The PDK used here is ASAP7 with modified .lib files: the timing, capacitance and power values were changed, while the .lef, .gds and wire RC files are unchanged. All results below are for the modified .lib, and differ from what the original PDK gives.

--- src/rtl/mcu_pkg.sv ---
// Shared definitions for the 8-bit MCU: ALU select codes, opcodes, control FSM states.
// Used by the control unit and by the ALU.
package mcu_pkg;

    localparam logic [1:0] ALU_ADD = 2'b10;
    localparam logic [1:0] ALU_SUB = 2'b11;
    localparam logic [1:0] ALU_NOR = 2'b01;
    localparam logic [1:0] ALU_NUL = 2'b00;

    localparam logic [1:0] LS_SHL = 2'b01;
    localparam logic [1:0] LS_SHR = 2'b11;
    localparam logic [1:0] LS_LD  = 2'b10;
    localparam logic [1:0] LS_RST = 2'b00;

    localparam logic [3:0] OP_NOP  = 4'h0;
    localparam logic [3:0] OP_LDI  = 4'h1;
    localparam logic [3:0] OP_ADDI = 4'h2;
    localparam logic [3:0] OP_SUBI = 4'h3;
    localparam logic [3:0] OP_NORI = 4'h4;
    localparam logic [3:0] OP_SHL  = 4'h5;
    localparam logic [3:0] OP_SHR  = 4'h6;
    localparam logic [3:0] OP_CLR  = 4'h7;
    localparam logic [3:0] OP_JMP  = 4'h8;
    localparam logic [3:0] OP_JZ   = 4'h9;
    localparam logic [3:0] OP_JC   = 4'hA;
    localparam logic [3:0] OP_OUT  = 4'hB;
    localparam logic [3:0] OP_HLT  = 4'hF;

    typedef enum logic [1:0] {
        FETCH   = 2'd0,
        OPERAND = 2'd1,
        EXEC    = 2'd2,
        HALT    = 2'd3
    } state_t;

    function automatic logic is_two_byte(input logic [3:0] opcode);
        logic w_two;
        case (opcode)
            OP_LDI, OP_ADDI, OP_SUBI, OP_NORI,
            OP_JMP, OP_JZ, OP_JC: w_two = 1'b1;
            default:              w_two = 1'b0;
        endcase
        return w_two;
    endfunction

endpackage

--- src/rtl/mcu_control_unit.sv ---
// Multi-cycle fetch/operand/execute controller driving the external ALU and
// owning pc, ir/opr, accumulator, flags and the output port register.
module mcu_control_unit
    import mcu_pkg::*;
#(
    parameter logic [7:0] RESET_PC = 8'h00
) (
    input  logic       clk,
    input  logic       rst_n,
    input  logic [7:0] instr,
    output logic [7:0] pc,
    output logic [7:0] alu_a,
    output logic [7:0] alu_b,
    output logic [1:0] alu_sel,
    output logic [1:0] load_shift,
    input  logic [7:0] alu_result,
    input  logic       alu_cout,
    input  logic       alu_zout,
    output logic [7:0] acc,
    output logic       c_flag,
    output logic       z_flag,
    output logic [7:0] out_port,
    output logic       out_valid,
    output logic       halted
);

    state_t     r_state;
    logic [7:0] r_pc;
    logic [7:0] r_ir;
    logic [7:0] r_opr;
    logic [7:0] r_acc;
    logic       r_c;
    logic       r_z;
    logic [7:0] r_out;
    logic       r_out_valid;
    logic       r_halted;

    state_t     w_state_nxt;
    logic [7:0] w_pc_nxt;
    logic [7:0] w_ir_nxt;
    logic [7:0] w_opr_nxt;
    logic [7:0] w_acc_nxt;
    logic       w_c_nxt;
    logic       w_z_nxt;
    logic [7:0] w_out_nxt;
    logic       w_out_valid_nxt;
    logic       w_halted_nxt;
    logic [7:0] w_alu_a;
    logic [7:0] w_alu_b;
    logic [1:0] w_alu_sel;
    logic [1:0] w_ls;
    logic       w_alu_op;
    logic [3:0] w_op;
    logic       w_unused_ir;

    assign w_op        = r_ir[7:4];
    assign w_unused_ir = ^r_ir[3:0];

    always_ff @(posedge clk or negedge rst_n) begin
        if (!rst_n) begin
            r_state <= FETCH;
        end else begin
            r_state <= w_state_nxt;
        end
    end

    always_comb begin
        w_state_nxt     = r_state;
        w_pc_nxt        = r_pc;
        w_ir_nxt        = r_ir;
        w_opr_nxt       = r_opr;
        w_acc_nxt       = r_acc;
        w_c_nxt         = r_c;
        w_z_nxt         = r_z;
        w_out_nxt       = r_out;
        w_out_valid_nxt = 1'b0;
        w_halted_nxt    = r_halted;
        w_alu_a         = r_acc;
        w_alu_b         = '0;
        w_alu_sel       = ALU_NUL;
        w_ls            = LS_RST;
        w_alu_op        = 1'b0;

        case (r_state)
            FETCH: begin
                w_ir_nxt    = instr;
                w_pc_nxt    = r_pc + 8'd1;
                w_state_nxt = is_two_byte(instr[7:4]) ? OPERAND : EXEC;
            end
            OPERAND: begin
                w_opr_nxt   = instr;
                w_pc_nxt    = r_pc + 8'd1;
                w_state_nxt = EXEC;
            end
            EXEC: begin
                w_state_nxt = FETCH;
                case (w_op)
                    OP_LDI: begin
                        w_alu_op = 1'b1;
                        w_alu_a  = r_opr;
                        w_alu_b  = r_opr;
                        w_ls     = LS_LD;
                    end
                    OP_ADDI: begin
                        w_alu_op  = 1'b1;
                        w_alu_b   = r_opr;
                        w_alu_sel = ALU_ADD;
                    end
                    OP_SUBI: begin
                        w_alu_op  = 1'b1;
                        w_alu_b   = r_opr;
                        w_alu_sel = ALU_SUB;
                    end
                    OP_NORI: begin
                        w_alu_op  = 1'b1;
                        w_alu_b   = r_opr;
                        w_alu_sel = ALU_NOR;
                    end
                    OP_SHL: begin
                        w_alu_op = 1'b1;
                        w_alu_b  = r_opr;
                        w_ls     = LS_SHL;
                    end
                    OP_SHR: begin
                        w_alu_op = 1'b1;
                        w_alu_b  = r_opr;
                        w_ls     = LS_SHR;
                    end
                    OP_CLR: begin
                        w_alu_op = 1'b1;
                        w_alu_b  = r_opr;
                    end
                    OP_JMP: w_pc_nxt = r_opr;
                    // Conditional jumps test the flags as they stood before this EXEC
                    OP_JZ:  if (r_z) w_pc_nxt = r_opr;
                    OP_JC:  if (r_c) w_pc_nxt = r_opr;
                    OP_OUT: begin
                        w_out_nxt       = r_acc;
                        w_out_valid_nxt = 1'b1;
                    end
                    OP_HLT: begin
                        w_state_nxt  = HALT;
                        w_halted_nxt = 1'b1;
                    end
                    default: ;
                endcase
                if (w_alu_op) begin
                    w_acc_nxt = alu_result;
                    w_c_nxt   = alu_cout;
                    w_z_nxt   = alu_zout;
                end
            end
            HALT: w_state_nxt = HALT;
        endcase
    end

    always_ff @(posedge clk or negedge rst_n) begin
        if (!rst_n) begin
            r_pc        <= RESET_PC;
            r_ir        <= '0;
            r_opr       <= '0;
            r_acc       <= '0;
            r_c         <= 1'b0;
            r_z         <= 1'b0;
            r_out       <= '0;
            r_out_valid <= 1'b0;
            r_halted    <= 1'b0;
        end else begin
            r_pc        <= w_pc_nxt;
            r_ir        <= w_ir_nxt;
            r_opr       <= w_opr_nxt;
            r_acc       <= w_acc_nxt;
            r_c         <= w_c_nxt;
            r_z         <= w_z_nxt;
            r_out       <= w_out_nxt;
            r_out_valid <= w_out_valid_nxt;
            r_halted    <= w_halted_nxt;
        end
    end

    assign pc         = r_pc;
    assign alu_a      = w_alu_a;
    assign alu_b      = w_alu_b;
    assign alu_sel    = w_alu_sel;
    assign load_shift = w_ls;
    assign acc        = r_acc;
    assign c_flag     = r_c;
    assign z_flag     = r_z;
    assign out_port   = r_out;
    assign out_valid  = r_out_valid;
    assign halted     = r_halted;

endmodule

--- config.mk ---
export PLATFORM = asap7
export DESIGN_NAME = mcu_control_unit
export DESIGN_NICKNAME = d
export VERILOG_FILES = /design/src/rtl/mcu_pkg.sv /design/src/rtl/mcu_control_unit.sv
export SDC_FILE = /design/constraint.sdc
export NUM_CORES = 1
export LEC_CHECK = 0
export BUFFER_PORTS_ARGS = -buffer_cell BUFx2_ASAP7_75t_R
export CAP_MARGIN = 0
export CORE_MARGIN = 0.75
export CORE_UTILIZATION = 58
export CORNER = WC
export CTS_CLUSTER_DIAMETER = 10
export CTS_CLUSTER_SIZE = 24
export DETAILED_ROUTE_END_ITERATION = 8
export GPL_ROUTABILITY_DRIVEN = 1
export PLACE_DENSITY = 0.86
export SYNTH_ARGS = -nofsm -noshare
export SYNTH_HDL_FRONTEND = slang
export SYNTH_SLANG_ARGS = --single-unit
export TNS_END_PERCENT = 5
export WC_NLDM_LIB_FILES = /design/modified/asap7sc7p5t_AO_RVT_SS_nldm_211120.lib /design/modified/asap7sc7p5t_INVBUF_RVT_SS_nldm_220122.lib /design/modified/asap7sc7p5t_OA_RVT_SS_nldm_211120.lib /design/modified/asap7sc7p5t_SIMPLE_RVT_SS_nldm_211120.lib /design/modified/asap7sc7p5t_SEQ_RVT_SS_nldm_220123.lib
--- constraint.sdc ---
# times in ps, capacitances in fF
create_clock -name clk -period 968 [get_ports clk]
set_input_delay 0 -clock clk [delete_from_list [all_inputs] [get_ports clk]]
set_output_delay 0 -clock clk [all_outputs]
set_load 2 [all_outputs]
--- asap7_excerpts/config.mk ---
# Excerpt of asap7/config.mk
# A value set with ?= is a default, which the design's own settings replace.
export DONT_USE_CELLS          = *x1p*_ASAP7* *xp*_ASAP7*
export DONT_USE_CELLS          += SDF* ICG*
export IO_PLACER_H             ?= M4
export IO_PLACER_V             ?= M5
export PLACE_DENSITY ?= 0.60
export MIN_ROUTING_LAYER       ?= M2
export MIN_CLK_ROUTING_LAYER   ?= M4
export MAX_ROUTING_LAYER       ?= M7
--- asap7_excerpts/tech.lef ---
# Excerpt of asap7/lef/asap7_tech_1x_201209.lef
LAYER M1
  TYPE ROUTING ;
  DIRECTION VERTICAL ;
  PITCH 0.036 ;
  WIDTH 0.018 ;
END M1
LAYER M2
  TYPE ROUTING ;
  DIRECTION HORIZONTAL ;
  WIDTH 0.018 ;
  PITCH 0.045 0.036 ;
END M2
LAYER M3
  TYPE ROUTING ;
  DIRECTION VERTICAL ;
  PITCH 0.036 ;
  WIDTH 0.018 ;
END M3
LAYER M4
  TYPE ROUTING ;
  DIRECTION HORIZONTAL ;
  PITCH 0.048 ;
  WIDTH 0.024 ;
END M4
LAYER M5
  TYPE ROUTING ;
  DIRECTION VERTICAL ;
  PITCH 0.048 ;
  WIDTH 0.024 ;
END M5
LAYER M6
  TYPE ROUTING ;
  DIRECTION HORIZONTAL ;
  PITCH 0.064 ;
  WIDTH 0.032 ;
END M6
LAYER M7
  TYPE ROUTING ;
  DIRECTION VERTICAL ;
  PITCH 0.064 ;
  WIDTH 0.032 ;
  TYPE ROUTING ;
  DIRECTION VERTICAL ;
END M7
# Excerpt of asap7/lef/asap7sc7p5t_28_R_1x_220121a.lef
SITE asap7sc7p5t
  CLASS CORE ;
  SIZE 0.054 BY 0.270 ;
END asap7sc7p5t
--- asap7_excerpts/setRC.tcl ---
# Excerpt of asap7/setRC.tcl
# kohm/um and fF/um, for estimates until the routed wires are extracted.
set_layer_rc -layer M2 -resistance 4.62311E-02 -capacitance 1.84542E-01
set_layer_rc -layer M3 -resistance 3.63251E-02 -capacitance 1.53955E-01
set_layer_rc -layer M4 -resistance 2.03083E-02 -capacitance 1.89434E-01
set_layer_rc -layer M5 -resistance 1.93005E-02 -capacitance 1.71593E-01
set_layer_rc -layer M6 -resistance 1.18619E-02 -capacitance 1.76146E-01
set_layer_rc -layer M7 -resistance 1.25311E-02 -capacitance 1.47030E-01
set_wire_rc -signal -resistance 3.23151E-02 -capacitance 1.73323E-01
set_wire_rc -clock -resistance 5.13971E-02 -capacitance 1.44549E-01
--- asap7_excerpts/modified/cells.lib ---
/* modified .lib (not the original values) */
/* An excerpt, not the whole library; the values are the modified ones that the flow read. Cells:
   for some kinds of gate, the type with the most instances after synthesis of the first run. Some
   cells of the worst setup path after synthesis of the first run are included. Delay tables are
   given for some arcs of that path, cut to the rows and columns near its slews and loads. Where
   several tables fit an arc's edges, the slowest sets its delay; tables that set no delay on this
   path are left out. Further tables are examples, with their first few index points only. All files
   have the units and conditions of the first. Everything else is left out. */
/* /design/modified/asap7sc7p5t_AO_RVT_SS_nldm_211120.lib (modified) */
library (asap7sc7p5t_AO_RVT_SS_nldm_211120) {
  delay_model : table_lookup;
  capacitive_load_unit (1,ff);
  leakage_power_unit : "1pW";
  time_unit : "1ps";
  voltage_unit : "1V";
  nom_voltage : 0.63;
  lu_table_template (delay_template_7x7_x1) {
    variable_1 : input_net_transition;
    variable_2 : total_output_net_capacitance;
  }
  cell (AO21x1_ASAP7_75t_R) {
    area : 0.08748;
    leakage_power () {
      value : 1356.23;
    }
    pin (Y) {
      direction : output;
      function : "(A1 * A2) + (B)";
    }
    pin (A1) {
      direction : input;
      capacitance : 0.632842;
    }
    pin (A2) {
      direction : input;
      capacitance : 0.64975;
    }
    pin (B) {
      direction : input;
      capacitance : 0.650843;
    }
  }
  cell (AOI221x1_ASAP7_75t_R) {
    area : 0.20412;
    pin (Y) {
      direction : output;
      function : "(!A1 * !B1 * !C) + (!A1 * !B2 * !C) + (!A2 * !B1 * !C) + (!A2 * !B2 * !C)";
      timing () {
        related_pin : "B1";
        timing_sense : negative_unate;
        timing_type : combinational;
        when : "(A1 * !A2 * B2 * !C)";
        cell_rise (delay_template_7x7_x1) {
          index_1 ("20, 40");
          index_2 ("0.72, 1.44");
          values ( \
            "25.1067, 32.7459", \
            "29.384, 37.7431" \
          );
        }
      }
    }
    pin (A1) {
      direction : input;
      capacitance : 1.00969;
    }
    pin (A2) {
      direction : input;
      capacitance : 0.954145;
    }
    pin (B1) {
      direction : input;
      capacitance : 1.01122;
    }
    pin (B2) {
      direction : input;
      capacitance : 0.962147;
    }
    pin (C) {
      direction : input;
      capacitance : 1.00444;
    }
  }
}
/* /design/modified/asap7sc7p5t_INVBUF_RVT_SS_nldm_220122.lib (modified) */
library (asap7sc7p5t_INVBUF_RVT_SS_nldm_211120) {
  lu_table_template (delay_template_7x7_x1) {
    variable_1 : input_net_transition;
    variable_2 : total_output_net_capacitance;
  }
  cell (BUFx2_ASAP7_75t_R) {
    area : 0.0729;
    leakage_power () {
      value : 1659.59;
    }
    pin (Y) {
      direction : output;
      function : "A";
      timing () {
        related_pin : "A";
        timing_sense : positive_unate;
        timing_type : combinational;
        cell_rise (delay_template_7x7_x1) {
          index_1 ("5, 10");
          index_2 ("1.44, 2.88");
          values ( \
            "27.58, 33.5664", \
            "29.7237, 35.7369" \
          );
        }
      }
    }
    pin (A) {
      direction : input;
      capacitance : 0.63819;
    }
  }
  cell (INVx1_ASAP7_75t_R) {
    area : 0.04374;
    leakage_power () {
      value : 601.084;
    }
    pin (Y) {
      direction : output;
      function : "!A";
      timing () {
        related_pin : "A";
        timing_sense : negative_unate;
        timing_type : combinational;
        cell_rise (delay_template_7x7_x1) {
          index_1 ("5, 10, 20");
          index_2 ("0.72, 1.44, 2.88");
          values ( \
            "10.4328, 15.3545, 25.0726", \
            "12.2908, 17.2464, 26.9757", \
            "15.9705, 21.0302, 30.7814" \
          );
        }
      }
    }
    pin (A) {
      direction : input;
      capacitance : 0.503526;
    }
  }
}
/* /design/modified/asap7sc7p5t_OA_RVT_SS_nldm_211120.lib (modified) */
library (asap7sc7p5t_OA_RVT_SS_nldm_211120) {
  lu_table_template (delay_template_7x7_x1) {
    variable_1 : input_net_transition;
    variable_2 : total_output_net_capacitance;
  }
  power_lut_template (power_template_7x7_x1) {
    variable_1 : input_transition_time;
    variable_2 : total_output_net_capacitance;
  }
  cell (OA21x2_ASAP7_75t_R) {
    area : 0.10206;
    leakage_power () {
      value : 2121.33;
    }
    pin (Y) {
      direction : output;
      function : "(A1 * B) + (A2 * B)";
      timing () {
        related_pin : "A1";
        timing_sense : positive_unate;
        timing_type : combinational;
        cell_rise (delay_template_7x7_x1) {
          index_1 ("5, 10, 20");
          index_2 ("1.44, 2.88, 5.76");
          values ( \
            "24.4598, 29.1596, 37.3625", \
            "25.7, 30.4063, 38.6119", \
            "28.4964, 33.1802, 41.3921" \
          );
        }
      }
      internal_power () {
        related_pin : "B";
        when : "(!A1 * A2)";
        rise_power (power_template_7x7_x1) {
          index_1 ("5, 10");
          index_2 ("1.44, 2.88");
          values ( \
            "0.125265, 0.130768", \
            "0.123512, 0.128821" \
          );
        }
      }
    }
    pin (A1) {
      direction : input;
      capacitance : 0.646386;
    }
    pin (A2) {
      direction : input;
      capacitance : 0.684084;
    }
    pin (B) {
      direction : input;
      capacitance : 0.669826;
    }
  }
}
/* /design/modified/asap7sc7p5t_SIMPLE_RVT_SS_nldm_211120.lib (modified) */
library (asap7sc7p5t_SIMPLE_RVT_SS_nldm_211120) {
  lu_table_template (delay_template_7x7_x1) {
    variable_1 : input_net_transition;
    variable_2 : total_output_net_capacitance;
  }
  power_lut_template (power_template_7x7_x1) {
    variable_1 : input_transition_time;
    variable_2 : total_output_net_capacitance;
  }
  cell (AND3x1_ASAP7_75t_R) {
    area : 0.08748;
    leakage_power () {
      value : 949.914;
    }
    pin (Y) {
      direction : output;
      function : "(A * B * C)";
      timing () {
        related_pin : "A";
        timing_sense : positive_unate;
        timing_type : combinational;
        cell_rise (delay_template_7x7_x1) {
          index_1 ("5, 10");
          index_2 ("0.72, 1.44, 2.88");
          values ( \
            "32.0394, 37.8678, 47.9793", \
            "33.2488, 39.0428, 49.1832" \
          );
        }
      }
    }
    pin (A) {
      direction : input;
      capacitance : 0.598048;
    }
    pin (B) {
      direction : input;
      capacitance : 0.557135;
    }
    pin (C) {
      direction : input;
      capacitance : 0.556274;
    }
  }
  cell (NAND2x1_ASAP7_75t_R) {
    area : 0.08748;
    leakage_power () {
      value : 520.149;
    }
    pin (Y) {
      direction : output;
      function : "(!A) + (!B)";
      timing () {
        related_pin : "A";
        timing_sense : negative_unate;
        timing_type : combinational;
        cell_rise (delay_template_7x7_x1) {
          index_1 ("5, 10");
          index_2 ("0.72, 1.44");
          values ( \
            "13.2847, 17.497", \
            "14.7439, 18.9924" \
          );
        }
      }
      internal_power () {
        related_pin : "B";
        rise_power (power_template_7x7_x1) {
          index_1 ("5, 10");
          index_2 ("0.72, 1.44, 2.88");
          values ( \
            "0.167221, 0.172451, 0.176256", \
            "0.160353, 0.166902, 0.171438" \
          );
        }
      }
    }
    pin (A) {
      direction : input;
      capacitance : 1.07288;
    }
    pin (B) {
      direction : input;
      capacitance : 1.07236;
    }
  }
  cell (NOR2x1_ASAP7_75t_R) {
    area : 0.08748;
    leakage_power () {
      value : 716.841;
    }
    pin (Y) {
      direction : output;
      function : "(!A * !B)";
      timing () {
        related_pin : "A";
        timing_sense : negative_unate;
        timing_type : combinational;
        cell_rise (delay_template_7x7_x1) {
          index_1 ("5, 10");
          index_2 ("0.72, 1.44, 2.88");
          values ( \
            "16.5942, 22.1278, 33.0743", \
            "18.5364, 24.1111, 35.1025" \
          );
        }
      }
    }
    pin (A) {
      direction : input;
      capacitance : 0.940205;
    }
    pin (B) {
      direction : input;
      capacitance : 0.955654;
    }
  }
  cell (OR3x1_ASAP7_75t_R) {
    area : 0.08748;
    leakage_power () {
      value : 949.375;
    }
    pin (Y) {
      direction : output;
      function : "(A) + (B) + (C)";
      timing () {
        related_pin : "C";
        timing_sense : positive_unate;
        timing_type : combinational;
        cell_fall (delay_template_7x7_x1) {
          index_1 ("40, 80, 160");
          index_2 ("1.44, 2.88");
          values ( \
            "77.6663, 90.2629", \
            "86.2284, 99.1315", \
            "98.1109, 111.674" \
          );
        }
      }
    }
    pin (A) {
      direction : input;
      capacitance : 0.560163;
    }
    pin (B) {
      direction : input;
      capacitance : 0.521121;
    }
    pin (C) {
      direction : input;
      capacitance : 0.521652;
    }
  }
  cell (OR5x2_ASAP7_75t_R) {
    area : 0.13122;
    pin (Y) {
      direction : output;
      function : "(A) + (B) + (C) + (D) + (E)";
      timing () {
        related_pin : "E";
        timing_sense : positive_unate;
        timing_type : combinational;
        cell_fall (delay_template_7x7_x1) {
          index_1 ("20, 40, 80");
          index_2 ("1.44, 2.88, 5.76");
          values ( \
            "125.706, 137.107, 154.787", \
            "130.062, 141.477, 159.107", \
            "137.221, 148.635, 166.215" \
          );
        }
      }
    }
    pin (A) {
      direction : input;
      capacitance : 0.492026;
    }
    pin (B) {
      direction : input;
      capacitance : 0.440714;
    }
    pin (C) {
      direction : input;
      capacitance : 0.439029;
    }
    pin (D) {
      direction : input;
      capacitance : 0.44142;
    }
    pin (E) {
      direction : input;
      capacitance : 0.479931;
    }
  }
  cell (TIEHIx1_ASAP7_75t_R) {
    area : 0.04374;
    leakage_power () {
      value : 0.891531;
    }
    pin (H) {
      direction : output;
      function : "1";
    }
  }
  cell (XNOR2x1_ASAP7_75t_R) {
    area : 0.17496;
    pin (Y) {
      direction : output;
      function : "(A * B) + (!A * !B)";
      timing () {
        related_pin : "B";
        timing_sense : positive_unate;
        timing_type : combinational;
        when : "A";
        cell_fall (delay_template_7x7_x1) {
          index_1 ("40, 80");
          index_2 ("0.72, 1.44");
          values ( \
            "40.6899, 44.7133", \
            "50.9317, 55.057" \
          );
        }
      }
    }
    pin (A) {
      direction : input;
      capacitance : 1.50455;
    }
    pin (B) {
      direction : input;
      capacitance : 1.51407;
    }
  }
  cell (XNOR2x2_ASAP7_75t_R) {
    area : 0.16038;
    leakage_power () {
      value : 1639.98;
    }
    pin (Y) {
      direction : output;
      function : "(A * B) + (!A * !B)";
    }
    pin (A) {
      direction : input;
      capacitance : 0.974366;
    }
    pin (B) {
      direction : input;
      capacitance : 0.927494;
    }
  }
}
/* /design/modified/asap7sc7p5t_SEQ_RVT_SS_nldm_220123.lib (modified) */
library (asap7sc7p5t_SEQ_RVT_SS_nldm_220123) {
  lu_table_template (delay_template_7x7) {
    variable_1 : input_net_transition;
    variable_2 : total_output_net_capacitance;
  }
  power_lut_template (passive_power_template_7x1) {
    variable_1 : input_transition_time;
  }
  cell (DFFASRHQNx1_ASAP7_75t_R) {
    area : 0.37908;
    leakage_power () {
      value : 3243.56;
    }
    pin (QN) {
      direction : output;
      function : "IQN";
      timing () {
        related_pin : "CLK";
        timing_sense : non_unate;
        timing_type : rising_edge;
        cell_fall (delay_template_7x7) {
          index_1 ("5, 10, 20");
          index_2 ("2.88, 5.76");
          values ( \
            "89.3488, 107.022", \
            "90.945, 108.606", \
            "94.1124, 111.781" \
          );
        }
      }
    }
    pin (CLK) {
      direction : input;
      capacitance : 0.390584;
      internal_power () {
        when : "(!D * !RESETN * !SETN * !QN)";
        rise_power (passive_power_template_7x1) {
          index_1 ("5, 10");
          values ( \
            "0.286562, 0.28444" \
          );
        }
      }
    }
    pin (D) {
      direction : input;
      capacitance : 0.47503;
    }
    pin (RESETN) {
      direction : input;
      capacitance : 0.633622;
    }
    pin (SETN) {
      direction : input;
      capacitance : 0.923769;
    }
    ff (IQN,IQNN) {
      clear : "!SETN";
      clocked_on : "CLK";
      next_state : "!D";
      preset : "!RESETN";
    }
  }
}
The following results are with the modified .lib, not the original.
=== Word-level counts from Yosys, hierarchy flattened ===
Cells that the tools add are included.

* Output and inout port bits: 48
* Logic and storage cells: 66
* Bits in registers: 46
* Input bits: 20

* Add/sub/neg operators: 1
* Equality and inequality tests: 25
* Reduce and logical (&&, ||, !) cells: 9
* Mux-type cells: 21

{| class="wikitable"
|+ Operators by type and width
! cell !! number
|-
| two-way mux 8 bit || 6
|-
| == test 4 bit (second input constant) || 8
|-
| one-hot mux 8 bit (3 select lines) || 1
|-
| == test 4 x 3 -> 1 bit (second input constant) || 5
|-
| == test 4 x 2 -> 1 bit (second input constant) || 4
|-
| one-hot mux 8 bit (2 select lines) || 1
|-
| OR reduction 7 bit || 2
|-
| one-hot mux 2 bit (3 select lines) || 2
|-
| adder 8 x 1 -> 8 bit (second input constant) || 1
|-
| == test 4 x 1 -> 1 bit (second input constant) || 2
|-
| two-way mux 2 bit || 4
|-
| one-hot mux 2 bit (4 select lines) || 1
|-
| two-way mux 1 bit || 6
|-
| inequality test 3 bit (second input constant) || 2
|-
| AND reduction 2 bit || 3
|-
| == test 2 bit (second input constant) || 2
|-
| inequality test 4 x 1 -> 1 bit (second input constant) || 1
|-
| AND reduction 4 bit || 1
|-
| == test 2 x 1 -> 1 bit (second input constant) || 1
|-
| zero test 2 bit || 1
|-
| nonzero test 2 bit || 1
|-
| OR reduction 2 bit || 1
|}

=== Logic depth before layout (Yosys ltp) ===
Gate-level depths: netlist of the first run.

* Depth in word-level cells: 6
* Gate-level depth with buffers: 7
* Depth with buffers taken out: 4

=== Least setup slack after synthesis of the first run ===
Ideal clock, no wire load.

* Path kind: register -> register
* From: register r_pc[3] (netlist: pc[3])
* To: register r_pc[7] (netlist: pc[7])
* Data required time: 933.3 ps
* Clock period less this slack: 428.5 ps
* Library setup time: 34.7 ps
* Buffers on the path: 0
* Stages on the path, launching flop included: 5
* Path slack: 539.5 ps
* Data arrival time: 393.7 ps
* Path through: DFFASRHQNx1 OR5x2 OR3x1 XNOR2x1 AOI221x1

* Word-level cells in the longest chain between the ends: 2

{| class="wikitable"
|+ Ends and longest elaborated chain
! item !! line !! RTL
|-
| start: declaration || mcu_control_unit.sv:28 || <nowiki>logic [7:0] r_pc;</nowiki>
|-
| start signal: assignment || mcu_control_unit.sv:169 || <nowiki>r_pc <= w_pc_nxt;</nowiki>
|-
| adder 8 x 1 -> 8 bit || mcu_control_unit.sv:87, mcu_control_unit.sv:92 ||
|-
| one-hot mux 8 bit (2 select lines) || mcu_control_unit.sv:84 || <nowiki>case (r_state)</nowiki>
|}

Every way passes these cells.
A chain may end at the register's enable or synchronous reset.

=== Worst setup path in the final report of the first run ===
* From: register r_state[0]
* To: output alu_b[3]

* Word-level cells in the longest chain between the ends: 2

{| class="wikitable"
|+ Ends and longest elaborated chain
! item !! line !! RTL
|-
| start: declaration || mcu_control_unit.sv:27 || <nowiki>state_t r_state;</nowiki>
|-
| start signal: assignment || mcu_control_unit.sv:63 || <nowiki>r_state <= w_state_nxt;</nowiki>
|-
| == test 2 bit || mcu_control_unit.sv:84 ||
|-
| two-way mux 8 bit || mcu_control_unit.sv:84 ||
|-
| end: declaration || mcu_control_unit.sv:13 || <nowiki>output logic [7:0] alu_b,</nowiki>
|}

Every way passes these cells.

=== Cells and area after synthesis of the first run, for the excerpt's cell types ===
{| class="wikitable"
|+ Instances and area
! cell type !! number !! area of all instances (µm²)
|-
| DFFASRHQNx1 || 42 || 15.921
|-
| INVx1 || 36 || 1.575
|-
| NAND2x1 || 33 || 2.887
|-
| OA21x2 || 31 || 3.164
|-
| NOR2x1 || 17 || 1.487
|-
| AND3x1 || 14 || 1.225
|-
| AO21x1 || 12 || 1.050
|-
| BUFx2 || 6 || 0.437
|-
| AOI221x1 || 4 || 0.816
|-
| OR3x1 || 4 || 0.350
|-
| XNOR2x2 || 3 || 0.481
|-
| XNOR2x1 || 1 || 0.175
|-
| OR5x2 || 1 || 0.131
|-
| TIEHIx1 || 1 || 0.044
|-
| types not in the excerpt (15) || 45 || 5.176
|-
| total || 250 || 34.919
|}

=== Cell delays on the worst setup path before layout of the first run ===
Ideal clock, no wire load.

* Path kind: register -> register
* Launch clock arrival: 0.0 ps

{| class="wikitable"
|+ Arc by arc
! cell type !! timing arc !! edge in and out !! input transition (ps) !! fanout !! load (fF) !! arc delay (ps)
|-
| DFFASRHQNx1 || CLK to QN || rise to fall || 0.0 || 5 || 2.97 || 88.3
|-
| OR5x2 || E to Y || fall to fall || 52.4 || 4 || 3.81 || 149.4
|-
| OR3x1 || C to Y || fall to fall || 64.8 || 2 || 2.06 || 88.5
|-
| XNOR2x1 || B to Y || fall to fall || 46.0 || 1 || 1.01 || 43.8
|-
| AOI221x1 || B1 to Y || fall to rise || 25.9 || 1 || 0.48 || 23.7
|}

* Data arrival time: 393.7 ps
* Data required time: 933.3 ps
* Path slack: 539.5 ps

The following results are with the modified .lib, not the original.
==> results by group, run 1 <==
Clock tree
  – CTS tree: built
  – Worst-path clk slew: approximately 65 ps
  – Max Root-Sink Buffers: 2
  – CTS buffer count: 5
  – Post_cts resized: 0
  – Root buf cell: BUFx2
  – Skew-Pair Late Insertion Delay: around 97 ps
  – H-Tree Depth: 2
  – Setup Buffers After CTS: 0
  – Sink Count: 42

Cells and area
  – Design Area, Final: 46.9 um2
  – Share of layout cells above drive strength 1: about 44%
  – # diodes: 0
  – Area growth from synthesis to layout: 34.3%
  – Nets: 429
  – Fillers: 283

Timing
  – Fin. max-slew vios: 0
  – Final period utilization: 64.4%
  – Final Skew: ~10 ps
  – FMAX: between 1500 and 2000 MHz
  – Setup Total Neg Slack: 0 ps
  – Relative slew slack: roughly 17%
  – Final setup fails: 0
  – Worst Max-Slew Pin Slew: 264 ps
  – Final Critical Period: ~620 ps
  – Final Hold Slack: 5.89 ps
  – Endpoints failing hold: 0
  – RSZ-0062 raised after global routing: false
  – Post-route setup slack: 345 ps

Placed design
  – Placed Instance Area: roughly 42 um2
  – Placer Congestion: 0.540
  – I/O Buffers: 67
  – Pre-CTS setup slack: 464 ps
  – Post-DP HPWL: a little over 500 um

Floorplan
  – Core area: 58.4 um2
  – Initial core utilization: around 60%
  – Die X: 9.26 um
  – Die Ht: around 9.3 um
  – FP Rows: 28
  – Top Ports: 68
  – Die footprint: between 80 and 90 um2

Drt
  – Final wirelength: approximately 750 um
  – 1st-pass router iterations: 4
  – Via count: 2940
  – DRC errors left: 0
  – DRT iter0 DRCs: between 60 and 70
  – WL/cell: around 1.6 um
  – Mean number of vias per cell: approximately 6.3
  – Post-DRT Antenna Nets: 0

Synthesis
  – Seq/Total Area, Yosys: 45.6%
  – Synth Cell Area: between 30 and 40 um2
  – Synth Instances: 250
  – Syn_area_per_cell: approximately 0.14 um2
  – Distinct cells, synth: 29
  – Main synth FF type: DFFASRHQNx1
  – Yosys reg bits: between 40 and 50
  – FFs w/ async S/R, synth: 100%
  – Syn. warnings: 1

Power
  – Tot Pwr: around 320 uW
  – Worst vdd ir: around 0.002 V
  – Leakage: ~340 nW
  – PwrDens: a little under 7000 nW/um2

Worst setup path
  – Worst Path Required: approximately 970 ps
  – Crit-path max FO: 28
  – CP cell instances: INVx1, OR4x1, BUFx2, NOR2x1, BUFx2
  – Worst stage delay on the critical path: around 130 ps
  – Worst Path Class, Setup: reg2out
  – CP Launch Type: flop
  – CP Data Arrival Time: roughly 620 ps
  – Critical path capture point type: output pin
  – Most frequent CP cell: BUFx2
  – Worst path slowest cell: DFFASRHQNx1

Global route
  – Tot GR Track Use: approximately 11%
  – Pin count of the biggest net entering global routing: 30
  – First-pass GRT wire length: about 1200 um
  – Vias in the first global route: 2817
  – Remaining global-route overflow: 0

Outcome
  – Outcome: completed

Job
  – Maxcap violations: 0

Hold path
  – Hold Path Class: in2reg
[area by class of cell]
| type | instances | area (um2) | share of cell area [%] |
|---|---|---|---|
| Clock buffer | 6 | 0.481 | 1.03 |
| Clock inverter | 2 | 0.146 | 0.311 |
| Inverter | 37 | 1.63 | 3.48 |
| Multi-Input combinational cell | 158 | 16.3 | 34.7 |
| Sequential cell | 42 | 15.9 | 34.0 |
| Tap cell | 56 | 1.63 | 3.48 |
| Tie cell | 42 | 1.84 | 3.92 |
| Timing Repair Buffer | 123 | 8.97 | 19.1 |
[metal layers]
metal | track usage (%) | wire (um)
M4 | 3.02 | 79
M7 | 0 | 0
M5 | 3.91 | 34
M3 | 24.6 | 401
M6 | 0 | 0
M2 | 22.3 | 233
[synth_stat cells (2+ instances only)]
master	n	area share, %
AO21x1	12	3.0
BUFx3	4	1.0
NAND2x1	33	8.3
NOR2x1	17	4.3
AO221x1	2	0.84
XNOR2x2	3	1.4
DFFASRHQNx1	42	46
AO211x2	2	1.3
AOI21x1	2	0.67
OR3x1	4	1.0
AND5x1	11	3.7
BUFx2	6	1.3
AND2x2	11	2.8
INVx1	36	4.5
OR4x1	3	0.88
AND3x1	14	3.5
OAI21x1	3	1.0
AOI221x1	4	2.3
OA21x2	31	9.1
[what timing repair did]
item / in CTS / in global routing
endpoints found under the setup margin: 0 / 0
hold endpoints to repair: 36 / 1
hold buffers: 52 / 1
[power breakdown]
part | internal [mW] | total, mW | switching [mW]
Sequential | 0.0948 | 0.120 | 0.0255
Combinational | 0.0994 | 0.180 | 0.0808
Clock | 0.00941 | 0.0221 | 0.0127
Total | 0.204 | 0.323 | 0.119
[kinds of logic after synthesis]
| logic type | Yosys count | synth area share (%) |
|---|---|---|
| AO/OA/AOI/OAI | 57 | 18.7 |
| XOR/XNOR | 5 | 2.34 |
| buffers and inverters | 49 | 7.68 |
| flip-flops | 42 | 45.6 |
| other | 1 | 0.125 |
| AND/OR/NAND/NOR | 96 | 25.5 |
[cell usage in the layout, fill, tap and decap left out, drive strengths merged]
| cell | synthesis | final |
|---|---|---|
| BUF | 12 | 129 |
| AND2 | 11 | 11 |
| OR3 | 4 | 4 |
| INV | 37 | 39 |
| TIEHI | 1 | 42 |
| OA21 | 31 | 31 |
| AOI21 | 2 | 2 |
| OR4 | 3 | 3 |
| AO211 | 2 | 2 |
| OR2 | 1 | 1 |
| XNOR2 | 4 | 4 |
| DFFASRHQN | 42 | 42 |
| AOI211 | 1 | 1 |
| NAND2 | 33 | 33 |
| AO221 | 2 | 2 |
| AO21 | 12 | 12 |
| NAND3 | 1 | 1 |
| OAI21 | 3 | 3 |
| NOR2 | 17 | 17 |
| XOR2 | 1 | 1 |
| AND5 | 11 | 11 |
| AND3 | 14 | 14 |
| AOI221 | 4 | 4 |
| OR5 | 1 | 1 |
[worst max-delay path: cells and delay by family (launching register included)]
family / cells / cell delay, ps
flip-flops: 1 / 134
buffers and inverters: 3 / 262
AND/OR/NAND/NOR: 2 / 122
[registers in the layout (all words and copies together) (netlist names)]
register and flops:
acc 8, out_port 8, pc 8, r_opr 8, r_ir 4, r_state 2, c_flag 1, halted 1
out_valid 1, z_flag 1
[per-stage QoR]
stage / util [%] / std cells
after CTS: 80.2 / 465
after global placement: 72.6 / 405
after detailed placement: 72.6 / 405
after floorplan: - / 291
after global routing: 80.3 / 466
final: 80.3 / 466
[worst paths after layout]
kind                            startpoint           to  slack [ps]  depth (start not counted)
min in group asynchronous            rst_n       halted          22                          5
worst max-delay path            r_state[0]     alu_b[3]         345                          5
worst min register to register      halted       halted          69                          1
max in group asynchronous            rst_n  out_port[2]         858                          5
worst min-delay path              instr[7]     r_opr[7]           6                          4
worst max register to register  r_state[0]       acc[6]         418                          6
Note: power is estimated with default switching activity, not from simulation.
==> inputs of run 2 (changes only) <==
--- a/config.mk
+++ b/config.mk
@@ -8,13 +8,13 @@
 export BUFFER_PORTS_ARGS = -buffer_cell BUFx2_ASAP7_75t_R
 export CAP_MARGIN = 0
 export CORE_MARGIN = 0.75
-export CORE_UTILIZATION = 58
+export CORE_UTILIZATION = 54
 export CORNER = WC
 export CTS_CLUSTER_DIAMETER = 10
 export CTS_CLUSTER_SIZE = 24
 export DETAILED_ROUTE_END_ITERATION = 8
 export GPL_ROUTABILITY_DRIVEN = 1
-export PLACE_DENSITY = 0.86
+export PLACE_DENSITY = 0.81
 export SYNTH_ARGS = -nofsm -noshare
 export SYNTH_HDL_FRONTEND = slang
 export SYNTH_SLANG_ARGS = --single-unit
==> constraint.sdc (replaced) <==
# times in ps, capacitances in fF
create_clock -name clk -period 620 [get_ports clk]
set_input_delay 0 -clock clk [delete_from_list [all_inputs] [get_ports clk]]
set_output_delay 0 -clock clk [all_outputs]
set_load 2 [all_outputs]
The following results are with the modified .lib, not the original.
==> run 2 against run 1 <==
Net effect:
- register-to-register slack got worse by 320 ps
- wire length decreased by 3.6%
- sequential share of layout area about the same
- first-iteration DRC count decreased by 18%
==> results by group, run 2 (synthesis results as in run 1) <==
Outcome
  – Outcome: completed

Timing
  – Final Critical Period: between 500 and 600 ps
  – Worst Max-Slew Pin Slew: around 260 ps
  – Post-route setup slack: between 30 and 40 ps
  – Endpoints failing hold: 0
  – Final Hold Slack: between 6 and 7 ps
  – Relative slew slack: between 15 and 20%
  – Fin. max-slew vios: 0
  – Final period utilization: 94.1%
  – Final Skew: between 9 and 10 ps
  – RSZ-0062 raised after global routing: false
  – Setup Total Neg Slack: 0 ps
  – Final setup fails: 0
  – FMAX: approximately 1700 MHz

Placed design
  – Placer Congestion: roughly 0.54
  – Pre-CTS setup slack: 131 ps
  – I/O Buffers: 67
  – Post-DP HPWL: between 500 and 600 um

Worst setup path
  – Critical path capture point type: output pin
  – Worst path slowest cell: DFFASRHQNx1
  – Crit path to: alu_b[2]
  – FF-to-FF Start: r_state[0]
  – Worst Setup SP: r_state[0]
  – Reg2Reg Depth: 6
  – Worst Path Required: approximately 620 ps
  – RR Endpoint: acc[6]
  – Crit-path max FO: 28
  – Reg2Reg Setup Slack: between 90 and 100 ps
  – Worst stage delay on the critical path: between 100 and 150 ps
  – CP Data Arrival Time: 584 ps
  – CP Launch Type: flop
  – Worst Path Class, Setup: reg2out
  – CP cell instances: INVx1, OR4x1, BUFx3, NOR2x1, BUFx2

Power
  – Sw power: between 150 and 200 uW
  – Flop pwr share: 37.9%
  – Worst vdd ir: 0.00290 V
  – Leakage: ~340 nW
  – PwrDens: 10700 nW/um2
  – Switch share: 37.0%
  – Gate power share: 55.9%
  – Clock power frac: between 6 and 7%
  – Int Power: about 320 uW

Floorplan
  – Core area: approximately 63 um2
  – Initial core utilization: between 50% and 60%
  – FP Rows: 29
  – Die Ht: 9.54 um
  – Die footprint: a little over 90 um2
  – Die X: about 9.5 um
  – Top Ports: 68

Cells and area
  – Most frequent cells in the layout: BUFx2 (125), DFFASRHQNx1 (42), TIEHIx1 (42)
  – Share of layout cells above drive strength 1: approximately 44%
  – Most common cell after layout, fill and taps aside: BUFx2
  – Area growth from synthesis to layout: 34.4%
  – # diodes: 0
  – Nets: between 400 and 500

Clock tree
  – Root buf cell: BUFx2
  – Max Root-Sink Buffers: 2
  – Sink Count: 42
  – CTS tree: built
  – Setup Buffers After CTS: 0
  – Worst-path clk slew: roughly 62 ps
  – CTS buffer count: 5
  – H-Tree Depth: 2
  – Skew-Pair Late Insertion Delay: ~94 ps

Global route
  – Tot GR Track Use: between 10% and 20%
  – Vias in the first global route: 2709
  – First-pass GRT wire length: roughly 1200 um
  – Remaining global-route overflow: 0
  – Pin count of the biggest net entering global routing: 29

Hold path
  – Hold Path Class: in2reg

Drt
  – DRT iter0 DRCs: 50
  – Wl on M2: between 200 and 250 um
  – M4 routed WL: between 70 and 80 um
  – M3 WL: approximately 380 um
  – Post-DRT Antenna Nets: 0
  – DRC errors left: 0
  – Via count: 2875
  – Mean number of vias per cell: 6.17
  – WL/cell: 1.55 um
  – Final wirelength: between 700 and 800 um
  – 1st-pass router iterations: 3

Job
  – Maxcap violations: 0
run 2: area by class of cell:
type	instances	area [um2]
clock buffer	5	0.365
clock inverter	3	0.204
fill	323	15.6
inverter	37	1.63
multi-input combinational	158	16.4
sequential	42	15.9
tap	58	1.69
tie	42	1.84
timing repair buffer	121	8.84
run 2: power groups by stage:
stage | sequential [mW] | clock (mW) | combinational [mW]
after floorplan | 0.179 | 0 | 0.202
after global placement | 0.191 | 0 | 0.250
after detailed placement | 0.192 | 0 | 0.253
after CTS | 0.189 | 0.0312 | 0.278
after global routing | 0.192 | 0.0331 | 0.292
final | 0.189 | 0.0311 | 0.280
run 2: how the worst min path moves through the flow:
stage,from,endpoint,depth (start not counted)
after detailed placement,alu_cout,c_flag,2
final,instr[4],r_ir[4],4
after global routing,instr[4],r_ir[4],4
after global placement,alu_result[0],acc[0],2
after CTS,instr[6],r_ir[6],4
after floorplan,rst_n,acc[0],0
run 2: timing repair:
item	4_1_cts	5_1_grt
hold buffers	50	1
endpoints found under the setup margin	0	8
hold endpoints to repair	44	1
gates resized for setup	0	1
run 2: metal layers:
metal  global-route usage, %  part of all wire, %
M4                      2.48                   11
M3                      22.5                   53
M7                         0                    0
M2                      21.4                   32
M6                         0                    0
M5                      2.84                  4.2
run 2: through the flow:
step / instances / util [%] / total power, mW / cell area (um2)
6_report: 466 / 75.0 / 0.500 / 46.9
5_1_grt: 466 / 75.0 / 0.518 / 46.9
4_1_cts: 465 / 74.6 / 0.498 / 46.7
3_5_place_dp: 407 / 67.9 / 0.444 / 42.5
3_3_place_gp: 407 / 67.9 / 0.441 / 42.5
2_1_floorplan: 291 / - / 0.381 / 36.7
run 2: critical path, delay by kind of cell (launching register included):
family	cells	cell delay, ps
DFF	1	136
buffers and inverters	3	206
and+or+nand+nor	2	135
==> inputs of run 3 (changes only) <==
--- a/config.mk
+++ b/config.mk
@@ -15,6 +15,7 @@
 export DETAILED_ROUTE_END_ITERATION = 8
 export GPL_ROUTABILITY_DRIVEN = 1
 export PLACE_DENSITY = 0.81
+export REMOVE_ABC_BUFFERS = 1
 export SYNTH_ARGS = -nofsm -noshare
 export SYNTH_HDL_FRONTEND = slang
 export SYNTH_SLANG_ARGS = --single-unit
The following results are with the modified .lib, not the original.
==> run 3 against run 2 <==
Net effect:
- global-route usage increased by 0.43 points
- power increased by 0.67%
- wire length increased by 2.9%
- via count decreased by 2.6%
- highest routed layer unchanged
- utilization increased by 0.19 points
- sequential power about the same
- non-clock buffer count increased by 1
==> results by group, run 3 (synthesis results as in run 1) <==
Floorplan
  – Top Ports: ~70
  – Die Ht: between 9 and 10 um
  – Die footprint: about 91 um2
  – Initial core utilization: 55.8%
  – FP Rows: 29
  – Core area: about 63 um2
  – Die X: between 9 and 10 um

Power
  – Leakage: roughly 340 nW
  – Worst vdd ir: 0.00251 V
  – PwrDens: about 11000 nW/um2

Job
  – Maxcap violations: 0

Cells and area
  – Nets: 428
  – Area growth from synthesis to layout: 34.7%
  – Most common cell after layout, fill and taps aside: BUFx2
  – Design Area, Final: 47.0 um2
  – # diodes: 0
  – Most frequent cells in the layout: BUFx2 (126), DFFASRHQNx1 (42), TIEHIx1 (42)
  – Share of layout cells above drive strength 1: between 40% and 50%
  – Fin util: between 70% and 80%

Worst setup path
  – CP Data Arrival Time: between 500 and 600 ps
  – Worst Path Required: approximately 620 ps
  – CP Launch Type: flop
  – Critical path capture point type: output pin
  – Worst Path Class, Setup: reg2out
  – Reg2Reg Depth: 6
  – Crit-path max FO: 28

Timing
  – Final Skew: 11.4 ps
  – Setup Total Neg Slack: 0 ps
  – RSZ-0062 raised after global routing: false
  – Final Critical Period: slightly below 600 ps
  – Post-route setup slack: about 34 ps
  – Final period utilization: between 90% and 100%
  – Endpoints failing hold: 0
  – Final setup fails: 0
  – Fin. max-slew vios: 0
  – Relative slew slack: 12.8%
  – Final Hold Slack: around 11 ps
  – FMAX: around 1700 MHz
  – Worst Max-Slew Pin Slew: approximately 280 ps

Clock tree
  – CTS buffer count: 5
  – Root buf cell: BUFx2
  – H-Tree Depth: 2
  – Skew-Pair Late Insertion Delay: slightly below 100 ps
  – Max Root-Sink Buffers: 2
  – Worst-path clk slew: about 60 ps
  – CTS tree: built
  – Sink Count: 42

Global route
  – Tot GR Track Use: between 10% and 20%
  – Pin count of the biggest net entering global routing: 29
  – Vias in the first global route: between 2000 and 3000
  – Remaining global-route overflow: 0
  – First-pass GRT wire length: between 1000 and 1500 um

Drt
  – WL/cell: between 1.5 and 2 um
  – Post-DRT Antenna Nets: 0
  – DRC errors left: 0
  – DRT iter0 DRCs: 36
  – Via count: roughly 2800
  – Final wirelength: about 740 um
  – 1st-pass router iterations: 3
  – Mean number of vias per cell: between 5 and 6

Hold path
  – Hold Path Class: in2reg
  – Hold path depth: 4

Outcome
  – Outcome: completed

Placed design
  – Post-DP HPWL: between 500 and 600 um
  – I/O Buffers: 67
  – Pre-CTS setup slack: about 120 ps
  – Placer Congestion: approximately 0.53
  – Placed Instance Area: 42.5 um2
run 3: cell count changes in the layout (fill, tap and decap cells not counted), sizes merged:
cell and delta:
BUF +3, INV -2
run 3: power by group:
part	leakage, nW	switching (mW)	internal (mW)
Combinational	247	0.124	0.155
Sequential	84.8	0.0407	0.148
Clock	7.35	0.0192	0.0158
Total	340	0.184	0.319
run 3: final timing paths:
kind | start | to | slack (ps)
setup reg to reg | r_state[0] | acc[5] | 96
max in group asynchronous | rst_n | out_port[5] | 553
hold / removal | instr[4] | r_ir[4] | 11
setup / recovery | r_state[0] | alu_b[5] | 34
min in group asynchronous | rst_n | out_port[7] | 11
hold reg to reg | halted | halted | 68
run 3: final cells by class:
cell class / count / area (um2)
clock buffers: 7 / 0.569
clock inverters: 1 / 0.0437
fillers: 323 / 15.5
inverters: 37 / 1.63
multi-input cells: 158 / 16.4
flip-flops and latches: 42 / 15.9
well taps: 58 / 1.69
tie cells: 42 / 1.84
repair buffers: 122 / 8.91
run 3: repair_timing:
item,4_1_cts,5_1_grt
hold endpoints to repair,42,3
setup buffers,0,0
resized for setup,0,2
hold buffers,50,2
setup endpoints to repair,0,16
run 3: critical path, cell delays in order (launching register included):
cell,delay (ps)
DFFASRHQNx1,134
INVx1,70
OR4x1,97
BUFx3,86
NOR2x1,39
BUFx2,49
run 3: metal layers:
layer	vias to the layer above	wire length [um]	GRT usage (%)
M1	1104	-	-
M2	1485	251	22.2
M3	165	391	22.4
M4	45	66	3.49
M5	0	32	3.70
M6	0	0	0
M7	-	0	0
run 3: per-stage QoR:
step                      instances  total power, mW
after detailed placement        407            0.444
after CTS                       465            0.501
final                           467            0.504
after global routing            467            0.521
after global placement          407            0.440
after floorplan                 279            0.370
